`config.mk`:
```
export PLATFORM = ihp-sg13g2
export DESIGN_NAME = nibble_deserializer
export DESIGN_NICKNAME = d
export VERILOG_FILES = /design/src/rtl/nibble_deserializer.sv
export SDC_FILE = /design/constraint.sdc
export NUM_CORES = 1
export LEC_CHECK = 0
export BUFFER_PORTS_ARGS = -buffer_cell sg13g2_buf_2
export CAP_MARGIN = 40
export CORE_MARGIN = 20
export CORE_UTILIZATION = 45
export DETAILED_ROUTE_END_ITERATION = 6
export PLACE_DENSITY = 0.65
export SLEW_MARGIN = 30
export SYNTH_ARGS = -nofsm -noshare
export SYNTH_HDL_FRONTEND = slang
export SYNTH_SLANG_ARGS = --single-unit
```
`constraint.sdc`:
```
create_clock -name io_in -period 1.18 [get_ports io_in]
set_input_delay 0.236 -clock io_in [delete_from_list [all_inputs] [get_ports io_in]]
set_output_delay 0.236 -clock io_in [all_outputs]
set_load 0.005 [all_outputs]
```
`src/rtl/nibble_deserializer.sv`:
```
// Serial-to-nibble capture with start-edge framing, overrun detection and a timed HOLD window.
// All signals are multiplexed onto the io_in/io_out byte ports.
module nibble_deserializer #(
   parameter int unsigned HOLD_CYCLES = 15
) (
   input  logic [7:0] io_in,
   output logic [7:0] io_out
);

   localparam logic [7:0] HoldLoad = 8'(HOLD_CYCLES);

   typedef enum logic [1:0] {StIdle, StShift, StHold} state_e;

   logic clk, rst_n, ser_data, ser_valid, start, mode, invert, hold_clear;
   assign clk        = io_in[0];
   assign rst_n      = io_in[1];
   assign ser_data   = io_in[2];
   assign ser_valid  = io_in[3];
   assign start      = io_in[4];
   assign mode       = io_in[5];
   assign invert     = io_in[6];
   assign hold_clear = io_in[7];

   state_e      state_q, state_d;
   logic [3:0]  sr_q, sr_d;
   logic [1:0]  cnt_q, cnt_d;
   logic        mode_q, mode_d;
   logic [3:0]  out_q, out_d;
   logic        par_q, par_d;
   logic        ovr_q, ovr_d;
   logic [7:0]  hold_q, hold_d;
   logic        start_q;
   logic        start_edge;
   logic [3:0]  sr_shift;

   assign start_edge = start & ~start_q;
   assign sr_shift   = mode_q ? {ser_data, sr_q[3:1]} : {sr_q[2:0], ser_data};

   always_comb begin
      state_d = state_q;
      sr_d    = sr_q;
      cnt_d   = cnt_q;
      mode_d  = mode_q;
      out_d   = out_q;
      par_d   = par_q;
      hold_d  = hold_q;
      ovr_d   = hold_clear ? 1'b0 : ovr_q;

      unique case (state_q)
         StIdle: begin
            if (start_edge) begin
               state_d = StShift;
               sr_d    = 4'd0;
               cnt_d   = 2'd0;
               mode_d  = mode;
            end
         end
         StShift: begin
            if (start_edge) begin
               // Restart the frame; any bit presented this cycle is dropped.
               ovr_d  = 1'b1;
               sr_d   = 4'd0;
               cnt_d  = 2'd0;
               mode_d = mode;
            end else if (ser_valid) begin
               sr_d  = sr_shift;
               cnt_d = cnt_q + 2'd1;
               if (cnt_q == 2'd3) begin
                  out_d   = sr_shift;
                  par_d   = ^sr_shift;
                  hold_d  = HoldLoad;
                  state_d = StHold;
               end
            end
         end
         StHold: begin
            if (start_edge) begin
               state_d = StShift;
               sr_d    = 4'd0;
               cnt_d   = 2'd0;
               mode_d  = mode;
            end else if (hold_clear) begin
               state_d = StIdle;
            end else if (hold_q <= 8'd1) begin
               state_d = StIdle;
            end else begin
               hold_d = hold_q - 8'd1;
            end
         end
         default: state_d = StIdle;
      endcase
   end

   always_ff @(posedge clk or negedge rst_n) begin
      if (!rst_n) begin
         state_q <= StIdle;
         sr_q    <= 4'd0;
         cnt_q   <= 2'd0;
         mode_q  <= 1'b0;
         out_q   <= 4'd0;
         par_q   <= 1'b0;
         ovr_q   <= 1'b0;
         hold_q  <= 8'd0;
         start_q <= 1'b0;
      end else begin
         state_q <= state_d;
         sr_q    <= sr_d;
         cnt_q   <= cnt_d;
         mode_q  <= mode_d;
         out_q   <= out_d;
         par_q   <= par_d;
         ovr_q   <= ovr_d;
         hold_q  <= hold_d;
         start_q <= start;
      end
   end

   assign io_out = {par_q, ovr_q, state_q == StHold, state_q == StShift,
                    out_q ^ {4{invert}}};

endmodule

```
* Yosys cells after proc, flatten, opt, wreduce, memory -nomap -nowiden
Index checks and enable logic that the tools add are counted.
** Word-level totals
- Memory bits (writable) :: 0
- Bits of input ports :: 8
- Memories kept :: 0
- Register bits :: 24
- Word-level logic and storage cells :: 67
- Bits in latches :: 0
- ROM bits :: 0
** Cells by class
- Bitwise logic cells :: 4
- Magnitude comparators :: 1
- Reductions and logical operators :: 11
- Eq/ne operators :: 13
- Multipliers :: 0
- Mux-type cells :: 27
- Div/mod/pow operators :: 0
- $add $sub $neg :: 2
- Shift operators :: 0
** Operator list (count)
- $mux W8 :: 6
- $mux W2 :: 10
- $mux W4 :: 4
- $pmux W8 S2 :: 1
- $ne A2 B2 Y1 const B :: 6
- $le A8 B1 Y1 const B :: 1
- $pmux W4 S2 :: 1
- $sub A8 B1 Y8 const B :: 1
- $reduce_and A7 Y1 :: 1
- $pmux W2 S3 :: 1
- $reduce_and A5 Y1 :: 1
- $eq A2 B2 Y1 const B :: 2
- $ne A2 B1 Y1 const B :: 2
- $ne A4 B2 Y1 const B :: 1
- $pmux W2 S2 :: 1
- $reduce_and A4 Y1 :: 1
- $reduce_bool A2 Y1 :: 2
- $reduce_xor A4 Y1 :: 1
- $xor A4 B4 Y4 :: 1
- $mux W1 :: 3
- $ne A3 B2 Y1 const B :: 1
- $reduce_and A3 Y1 :: 1
- $reduce_or A3 Y1 :: 1
- $add A2 B1 Y2 const B :: 1
- 6 further kinds :: 7

* Depth between registers and ports, before layout
Gate-level depths: netlist of run 1.
- Word-level depth :: 5
- Depth in mapped cells :: 7

* Worst setup path after synthesis of run 1
OpenSTA, ideal clock, no wires.
- Kind :: reg-to-reg
- Start point :: register state_q[1]
- End point :: register hold_q[7]
- Data required time :: 1063 ps
- Stages on the path, launching flop included :: 6
- Buffers on the path :: 1
- Period minus slack after synthesis :: 962 ps
- Path slack :: 218 ps
- Arrival :: 845 ps
- Cell sequence :: dfrbpq_1 -> buf_16 -> nand2b_2 -> or3_2 -> or4_1 -> and3_1
** Between the ends
- Longest elaborated chain between the ends :: 3
** Ends and longest elaborated chain
- start: declaration :: line 24 : state_e state_q, state_d;
- start signal: assignment :: line 96 : state_q <= StIdle;
- start signal: assignment :: line 106 : state_q <= state_d;
- $eq A2 B2 Y1 / $eq A2 B1 Y1 (equally long branches) :: line 49 : unique case (state_q)
- $ne A2 B2 Y1 (no source line) (tied with other cells)
- $reduce_and A7 Y1 (no source line)
- end signal: assignment :: line 113 : hold_q <= hold_d;
- end: declaration :: line 31 : logic [7:0] hold_q, hold_d;
Several ways; a longest one is shown, not always the timed one.
A chain may end at the register's enable or synchronous reset.

==> summary.md, run 1 <==
| Metric | Value |
|---|---|
| Syn Inst Count | `133` |
| Area Overhead vs Synth | `59.9%` |
| Synth cell count leaders | `dfrbpq_1 (24), nor3_1 (11), o21ai_1 (11)` |
| Routed length on Metal3 | `between 3000 and 4000 um` |
| Crit path DAT | `roughly 1.5 ns` |
| Clock transition at path regs | `0.05 ns` |
| Mapped Nets | `141` |
| Non-Filler Instances | `240` |
| # port buffers | `8` |
| Setup TNS | `-3.63 ns` |
| Crit Path Max Fanout | `4` |
| Worst EP required | `about 1.2 ns` |
| Synth warn | `1` |
| Initial antenna violation count | `0` |
| Vias per cell | `approximately 7.2` |
| Final Util | `approximately 80%` |
| Slowest stage delay, CP | `0.18 ns` |
| Area share of the largest cell type after synthesis | `roughly 49%` |
| Grt ovf | `0` |
| Synthesized area | `around 2400 um^2` |
| Dpl hpwl | `about 2800 um` |
| Failing checks | `negative hold slack, negative setup slack` |
| Max-fanout violation count | `0` |
| Seq/Total Area, Yosys | `48.6%` |
| Slowest-stage cell, CP | `and3_2` |
| R2r setup slk | `-0.06 ns` |
| Most numerous cell in the Yosys netlist | `dfrbpq_1` |
| Global placer's final weighted congestion | `0.505` |
| Min-delay src | `io_in[5]` |
| Hold slack final | `-0.0563 ns` |
| CP endpoint kind | `flip-flop` |
| Synth top area cells | `dfrbpq_1 (49%), mux2_1 (4.5%), nor3_1 (4.1%)` |
| Insertion delay to the later sink of the worst-skew pair | `approximately 0.2 ns` |
| Syn Area/Cell | `between 15 and 20 um^2` |
| Fin area | `3870 um^2` |
| Max-Cap Viols | `0` |
| Worst r2r dst | `hold_q[1]` |
| Power Density | `between 1500 and 2000 nW/um^2` |
| Worst r2r path cells | `5` |
| Post-synthesis simple-gate area fraction | `approximately 21%` |
| Final wirelength | `between 7000 and 8000 um` |
| Type of the most critical hold path | `clock port to flip-flop` |
| Std cell rows | `18` |
| Worst setup margin | `-0.279 ns` |
| Clk_skew | `just under 0.006 ns` |
| Max-slew violations | `0` |
| TritonCTS clock tree | `built` |
| #FFs+latches synth | `24` |
| Slew HR | `90.8%` |
| Metal4 WL post-DR | `between 1500 and 2000 um` |
| Area leader, netlist | `dfrbpq_1` |
| 1st-iter DRT viols | `a little under 400` |
| Cell family with most CP delay | `buffers and inverters` |
| Fin. Hold Viols | `1` |
| XOR/XNOR Fraction of Synth Area | `under 10%` |
| Routed Antenna Nets | `0` |
| WHS Path Cells | `1` |
| Vias in the first global route | `about 1,700` |
| Status | `complete, but fails checks` |
| Nets | `around 230` |
| Worst Setup Start Kind | `clock port` |
| Fillers | `around 170` |
| Slew @ Worst Pin | `approximately 0.23 ns` |
| Launching point of the worst reg2reg path | `hold_q[1]` |
| Commonest register cell after synthesis | `dfrbpq_1` |
| Num tapcells | `0` |
| DIE AREA | `12,800 um^2` |
| Core area | `between 4000 and 5000 um^2` |
| Setup Crit Path Kind | `clock port to flip-flop` |
| Yosys cell types | `32` |
| Largest net degree at the start of global routing | `9` |
| Leak | `about 110 nW` |
| Uppermost layer routed | `Metal5` |
| Die W | `roughly 110 um` |
| Vias | `approximately 1,700` |
| Largest family of logic cells by synthesized area | `simple AND/OR/NAND/NOR gates` |
| CP bufs+invs | `6` |
| First-pass GRT wire length | `11,400 um` |
| WL/cell | `around 33 um` |
| Post-synthesis compound-gate area fraction | `around 11%` |
| Die height | `113 um` |
| Unrepaired setup endpoints after global routing | `true` |
| # DRC | `0` |
| Metal2 WL | `roughly 3000 um` |
| Worst vdd ir | `between 15,000 and 20,000 uV` |
| Detailed Routing Iterations Pass 1 | `6` |
| WHS Endpoint | `mode_q` |
| Starting Density | `approximately half` |
| Placement Cell Area | `~2400 um^2` |
| Mux share of post-synthesis cell area | `7.80%` |
| Setup violators final | `25` |
| Top-Level Pins | `16` |
| Ant. Diodes | `0` |
| Placed Instances | `between 100 and 150` |
| CP Cell Sequence | `buf_16 -> buf_1 -> buf_16 -> nand2b_2 -> buf_2 -> and3_2 -> buf_8 -> buf_1 -> a221oi_1 -> nor3_1` |
| Overall routing resource usage | `11.3%` |
| Share of cells above drive strength 1 | `about two fifths` |
[timing repair]
item	4_1_cts	5_1_grt
pin swaps	16	14
hold buffers	0	0
cloned	0	0
setup buffers	21	14
setup endpoints to repair	28	36
gates resized for setup	26	15
[layout make-up]
class | count | area, um^2 | area share (%)
multi-input cells | 91 | 1130 | 29.2
inverters | 9 | 54.4 | 1.41
flip-flops and latches | 24 | 1180 | 30.5
clock buffers | 91 | 1310 | 33.9
clock inverters | 6 | 38.1 | 0.985
repair buffers | 19 | 154 | 3.99
[worst max-delay path by stage]
| stage | start | end | slack (ns) | cells after the start |
|---|---|---|---|---|
| after floorplan | io_in[4] | hold_q[6] | -0.05 | 4 |
| after global placement | io_in[4] | hold_q[0] | -0.16 | 4 |
| after detailed placement | io_in[4] | hold_q[0] | -0.16 | 4 |
| after CTS | io_in[4] | hold_q[0] | -0.25 | 10 |
| after global routing | io_in[4] | hold_q[1] | -0.29 | 9 |
| final | io_in[4] | hold_q[2] | -0.28 | 10 |
[worst reg2reg max path: stages (launching register included)]
cell and delay [ns]:
dfrbpq_1 0.25, nor3_1 0.20, nand2_1 0.26, buf_1 0.15, and4_1 0.11, nor3_1 0.13
[routing by layer]
metal,vias up,global-route usage (%)
Metal4,70,3.74
Metal5,-,0.0871
Metal1,705,-
Metal3,232,16.9
Metal2,728,26.4
[through the flow]
| stage | setup WS, ns | total power, W | hold WS [ns] |
|---|---|---|---|
| after detailed placement | -0.156 | 0.00284 | 0.0556 |
| final | -0.279 | 0.00739 | -0.0563 |
| after CTS | -0.246 | 0.00697 | -0.0588 |
| after global routing | -0.294 | 0.00771 | -0.0613 |
| after floorplan | -0.0523 | 0.00284 | 0.0556 |
| after global placement | -0.156 | 0.00284 | 0.0556 |
[flip-flops by register name, summed over array words and instances (netlist names)]
| register | count |
|---|---|
| state_q | 2 |
| sr_q | 4 |
| mode_q | 1 |
| ovr_q | 1 |
| start_q | 1 |
| cnt_q | 2 |
| par_q | 1 |
| hold_q | 8 |
| out_q | 4 |
[report_power, final]
part	internal, W	switching (W)	total [W]
clock network	0.00335	0.00224	0.00560
logic	0	0	0.00000000605
registers	0.00179	0	0.00179
total	0.00514	0.00224	0.00738
[cells by family (layout without fill, tap and decap cells)]
family | count (synthesis) | after routing
compound gates | 25 | 25
xor+xnor | 7 | 7
buf+inv | 18 | 125
flops | 24 | 24
mux | 10 | 10
simple gates | 49 | 49
[placed cells by master (no fill, tap or decap), types with 4 or more instances in the layout]
cell type	instances
nor3_1	9
buf_2	14
a221oi_1	5
dfrbpq_1	22
o21ai_1	11
inv_1	11
nor4_2	4
buf_1	34
mux2_2	4
and4_1	4
buf_4	48
mux2_1	6
xor2_1	4
a22oi_1	7
buf_8	11
nand2_1	9
Power figures use the tool's default switching activity.
==> inputs of run 2 (changes only) <==
--- a/config.mk
+++ b/config.mk
@@ -7,6 +7,7 @@
 export LEC_CHECK = 0
 export BUFFER_PORTS_ARGS = -buffer_cell sg13g2_buf_2
 export CAP_MARGIN = 40
+export CORE_ASPECT_RATIO = 1.25
 export CORE_MARGIN = 20
 export CORE_UTILIZATION = 45
 export DETAILED_ROUTE_END_ITERATION = 6
==> summary.md, run 2 (synthesis gave the netlist of run 1 again) <==
| Metric | Value |
|---|---|
| CP most frequent cell | `buf_8` |
| Hold slack final | `-0.0676 ns (was -0.0563 ns)` |
| Commonest non-fill, non-tap cell in the layout | `buf_4 (unchanged)` |
| Worst setup margin | `-0.248 ns (was -0.279 ns)` |
| Cell family with most CP delay | `buffers and inverters (unchanged)` |
| Min-delay src | `io_in[5] (unchanged)` |
| Vias per cell | `6.70 (was 7.23)` |
| Unrepaired setup endpoints after global routing | `true (unchanged)` |
| Final wirelength | `6900 um (was 7990 um)` |
| Vias | `1,542 (was 1,735)` |
| Grt ovf | `0 (unchanged)` |
| Launching point of the worst reg2reg path | `state_q[1] (was hold_q[1])` |
| Status | `complete, but fails checks (unchanged)` |
| CP endpoint kind | `flip-flop (unchanged)` |
| R2r setup slk | `0.01 ns (was -0.06 ns)` |
| Largest Register | `hold_q (unchanged)` |
| Nets | `224 (was 233)` |
| Insertion delay to the later sink of the worst-skew pair | `0.20 ns (about the same)` |
| Core area | `4940 um^2 (was 4960 um^2)` |
| Dpl hpwl | `2850 um (was 2790 um)` |
| Setup Crit Path Kind | `clock port to flip-flop (unchanged)` |
| Most frequent cells in the layout | `buf_4 (50), buf_1 (23), dfrbpq_1 (21) (was buf_4 (48), buf_1 (34), dfrbpq_1 (22))` |
| Worst vdd ir | `21,200 uV (was 18,500 uV)` |
| Final Util | `76.3% (was 77.9%)` |
| Vias in the first global route | `1,473 (was 1,692)` |
| Crit Path Max Fanout | `2 (was 4)` |
| Slew HR | `91.0% (was 90.8%)` |
| Detailed Routing Iterations Pass 1 | `4 (was 6)` |
| CP bufs+invs | `6 (unchanged)` |
| Slowest stage delay, CP | `0.18 ns (about the same)` |
| WHS Endpoint | `mode_q (unchanged)` |
| Failing checks | `negative hold slack, negative setup slack (unchanged)` |
| Clock transition at path regs | `0.05 ns (about the same)` |
| TritonCTS clock tree | `built (unchanged)` |
| WHS Path Cells | `1 (unchanged)` |
| Max-Cap Viols | `0 (unchanged)` |
| Global placer's final weighted congestion | `0.479 (was 0.505)` |
| WL/cell | `30.0 um (was 33.3 um)` |
| Power Density | `1890 nW/um^2 (was 1910 nW/um^2)` |
| Worst EP required | `1.26 ns (was 1.24 ns)` |
| Largest register FFs | `8 (unchanged)` |
| Max-fanout violation count | `0 (unchanged)` |
| Area Overhead vs Synth | `55.6% (was 59.9%)` |
| Slowest-stage cell, CP | `or3_2 (was and3_2)` |
| Top-Level Pins | `16 (unchanged)` |
| Slew @ Worst Pin | `0.226 ns (was 0.230 ns)` |
| CP Cell Sequence | `buf_16 -> buf_8 -> nor2b_2 -> buf_8 -> or3_2 -> buf_8 -> o21ai_1 -> buf_4 -> buf_8 -> mux2_1 (was buf_16 -> buf_1 -> buf_16 -> nand2b_2 -> buf_2 -> and3_2 -> buf_8 -> buf_1 -> a221oi_1 -> nor3_1)` |
| Top flop regs | `hold_q: 8 flops, out_q: 4 flops, sr_q: 4 flops (unchanged)` |
| Ant. Diodes | `0 (unchanged)` |
| # DRC | `0 (unchanged)` |
| 1st-iter DRT viols | `202 (was 389)` |
| Starting Density | `49.0% (was 48.7%)` |
| DIE AREA | `12,900 um^2 (was 12,800 um^2)` |
| Num tapcells | `0 (unchanged)` |
| Overall routing resource usage | `10.2% (was 11.3%)` |
| Largest net degree at the start of global routing | `9 (unchanged)` |
| Share of cells above drive strength 1 | `43.5% (was 41.7%)` |
| Setup TNS | `-3.35 ns (was -3.63 ns)` |
| Max-slew violations | `0 (unchanged)` |
| Placement Cell Area | `2410 um^2 (was 2420 um^2)` |
| Fin. Hold Viols | `1 (unchanged)` |
| # port buffers | `8 (unchanged)` |
| Crit path DAT | `1.51 ns (was 1.52 ns)` |
| Std cell rows | `20 (was 18)` |
| Die height | `122 um (was 113 um)` |
| Leak | `114 nW (was 112 nW)` |
| Worst Setup Start Kind | `clock port (unchanged)` |
| First-pass GRT wire length | `10,100 um (was 11,400 um)` |
| Initial antenna violation count | `0 (unchanged)` |
| Die W | `106 um (was 113 um)` |
| Fin area | `3760 um^2 (was 3870 um^2)` |
| Clk_skew | `0.00373 ns (was 0.00577 ns)` |
| Worst r2r dst | `hold_q[0] (was hold_q[1])` |
| Routed Antenna Nets | `0 (unchanged)` |
| Worst r2r path cells | `9 (was 5)` |
| Type of the most critical hold path | `clock port to flip-flop (unchanged)` |
| Setup violators final | `21 (was 25)` |
==> run 2: changes by cell type in the layout (fill, tap and decap cells not counted), moves of 2 or more <==
cell,delta
buf_1,-11
buf_2,+2
buf_4,+2
buf_8,-2
nor4_1,+2
nor4_2,-2
==> run 2: how the worst max path moves through the flow <==
stage / slack (ns) / endpoint / start / depth (start not counted)
floorplan: -0.05 / hold_q[6] / io_in[4] / 4
global placement: -0.16 / hold_q[0] / io_in[4] / 4
detailed placement: -0.16 / hold_q[0] / io_in[4] / 4
CTS: -0.23 / hold_q[0] / io_in[4] / 10
global route: -0.27 / hold_q[4] / io_in[4] / 11
finish: -0.25 / hold_q[0] / io_in[4] / 10
==> run 2: cell type report <==
cell class | count | area, um^2
clock buffers | 91 | 1300
flip-flops and latches | 24 | 1180
fillers | 184 | 1170
multi-input cells | 91 | 1110
repair buffers | 10 | 90.7
inverters | 9 | 54.4
clock inverters | 5 | 30.8
==> run 2: worst register-to-register path, delay by kind of cell (launching register included) <==
| kind | cells | stage delay (ns) |
|---|---|---|
| buffers and inverters | 5 | 0.45 |
| AND/OR/NAND/NOR | 2 | 0.27 |
| flip-flops | 1 | 0.20 |
| multiplexers | 1 | 0.09 |
| AO/OA/AOI/OAI | 1 | 0.04 |
==> run 2: power breakdown <==
part	switching (W)	internal [W]
combinational	0	0
sequential	0	0.00179
clock	0.00204	0.00328
total	0.00204	0.00507
==> run 2: metal layers <==
metal   track usage [%]  routed length, um  up-vias
Metal5            0.145                 99        -
Metal4             4.03               1230       16
Metal3             14.0               2500      169
Metal2             24.7               3080      672
Metal1                -                  -      685
==> run 2: per-stage QoR <==
step           setup slack (ns)  hold slack (ns)  std cells  power, W
2_1_floorplan           -0.0523           0.0556        133   0.00284
3_3_place_gp             -0.156           0.0556        136   0.00284
3_5_place_dp             -0.156           0.0556        136   0.00284
4_1_cts                  -0.233          -0.0714        224   0.00672
5_1_grt                  -0.270          -0.0797        230   0.00745
6_report                 -0.248          -0.0676        230   0.00710
==> run 2: repair_timing <==
item / 4_1_cts / 5_1_grt
resized for setup: 18 / 13
setup endpoints to repair: 27 / 27
setup buffers: 16 / 9
pin swaps: 11 / 4
hold buffers: 0 / 0
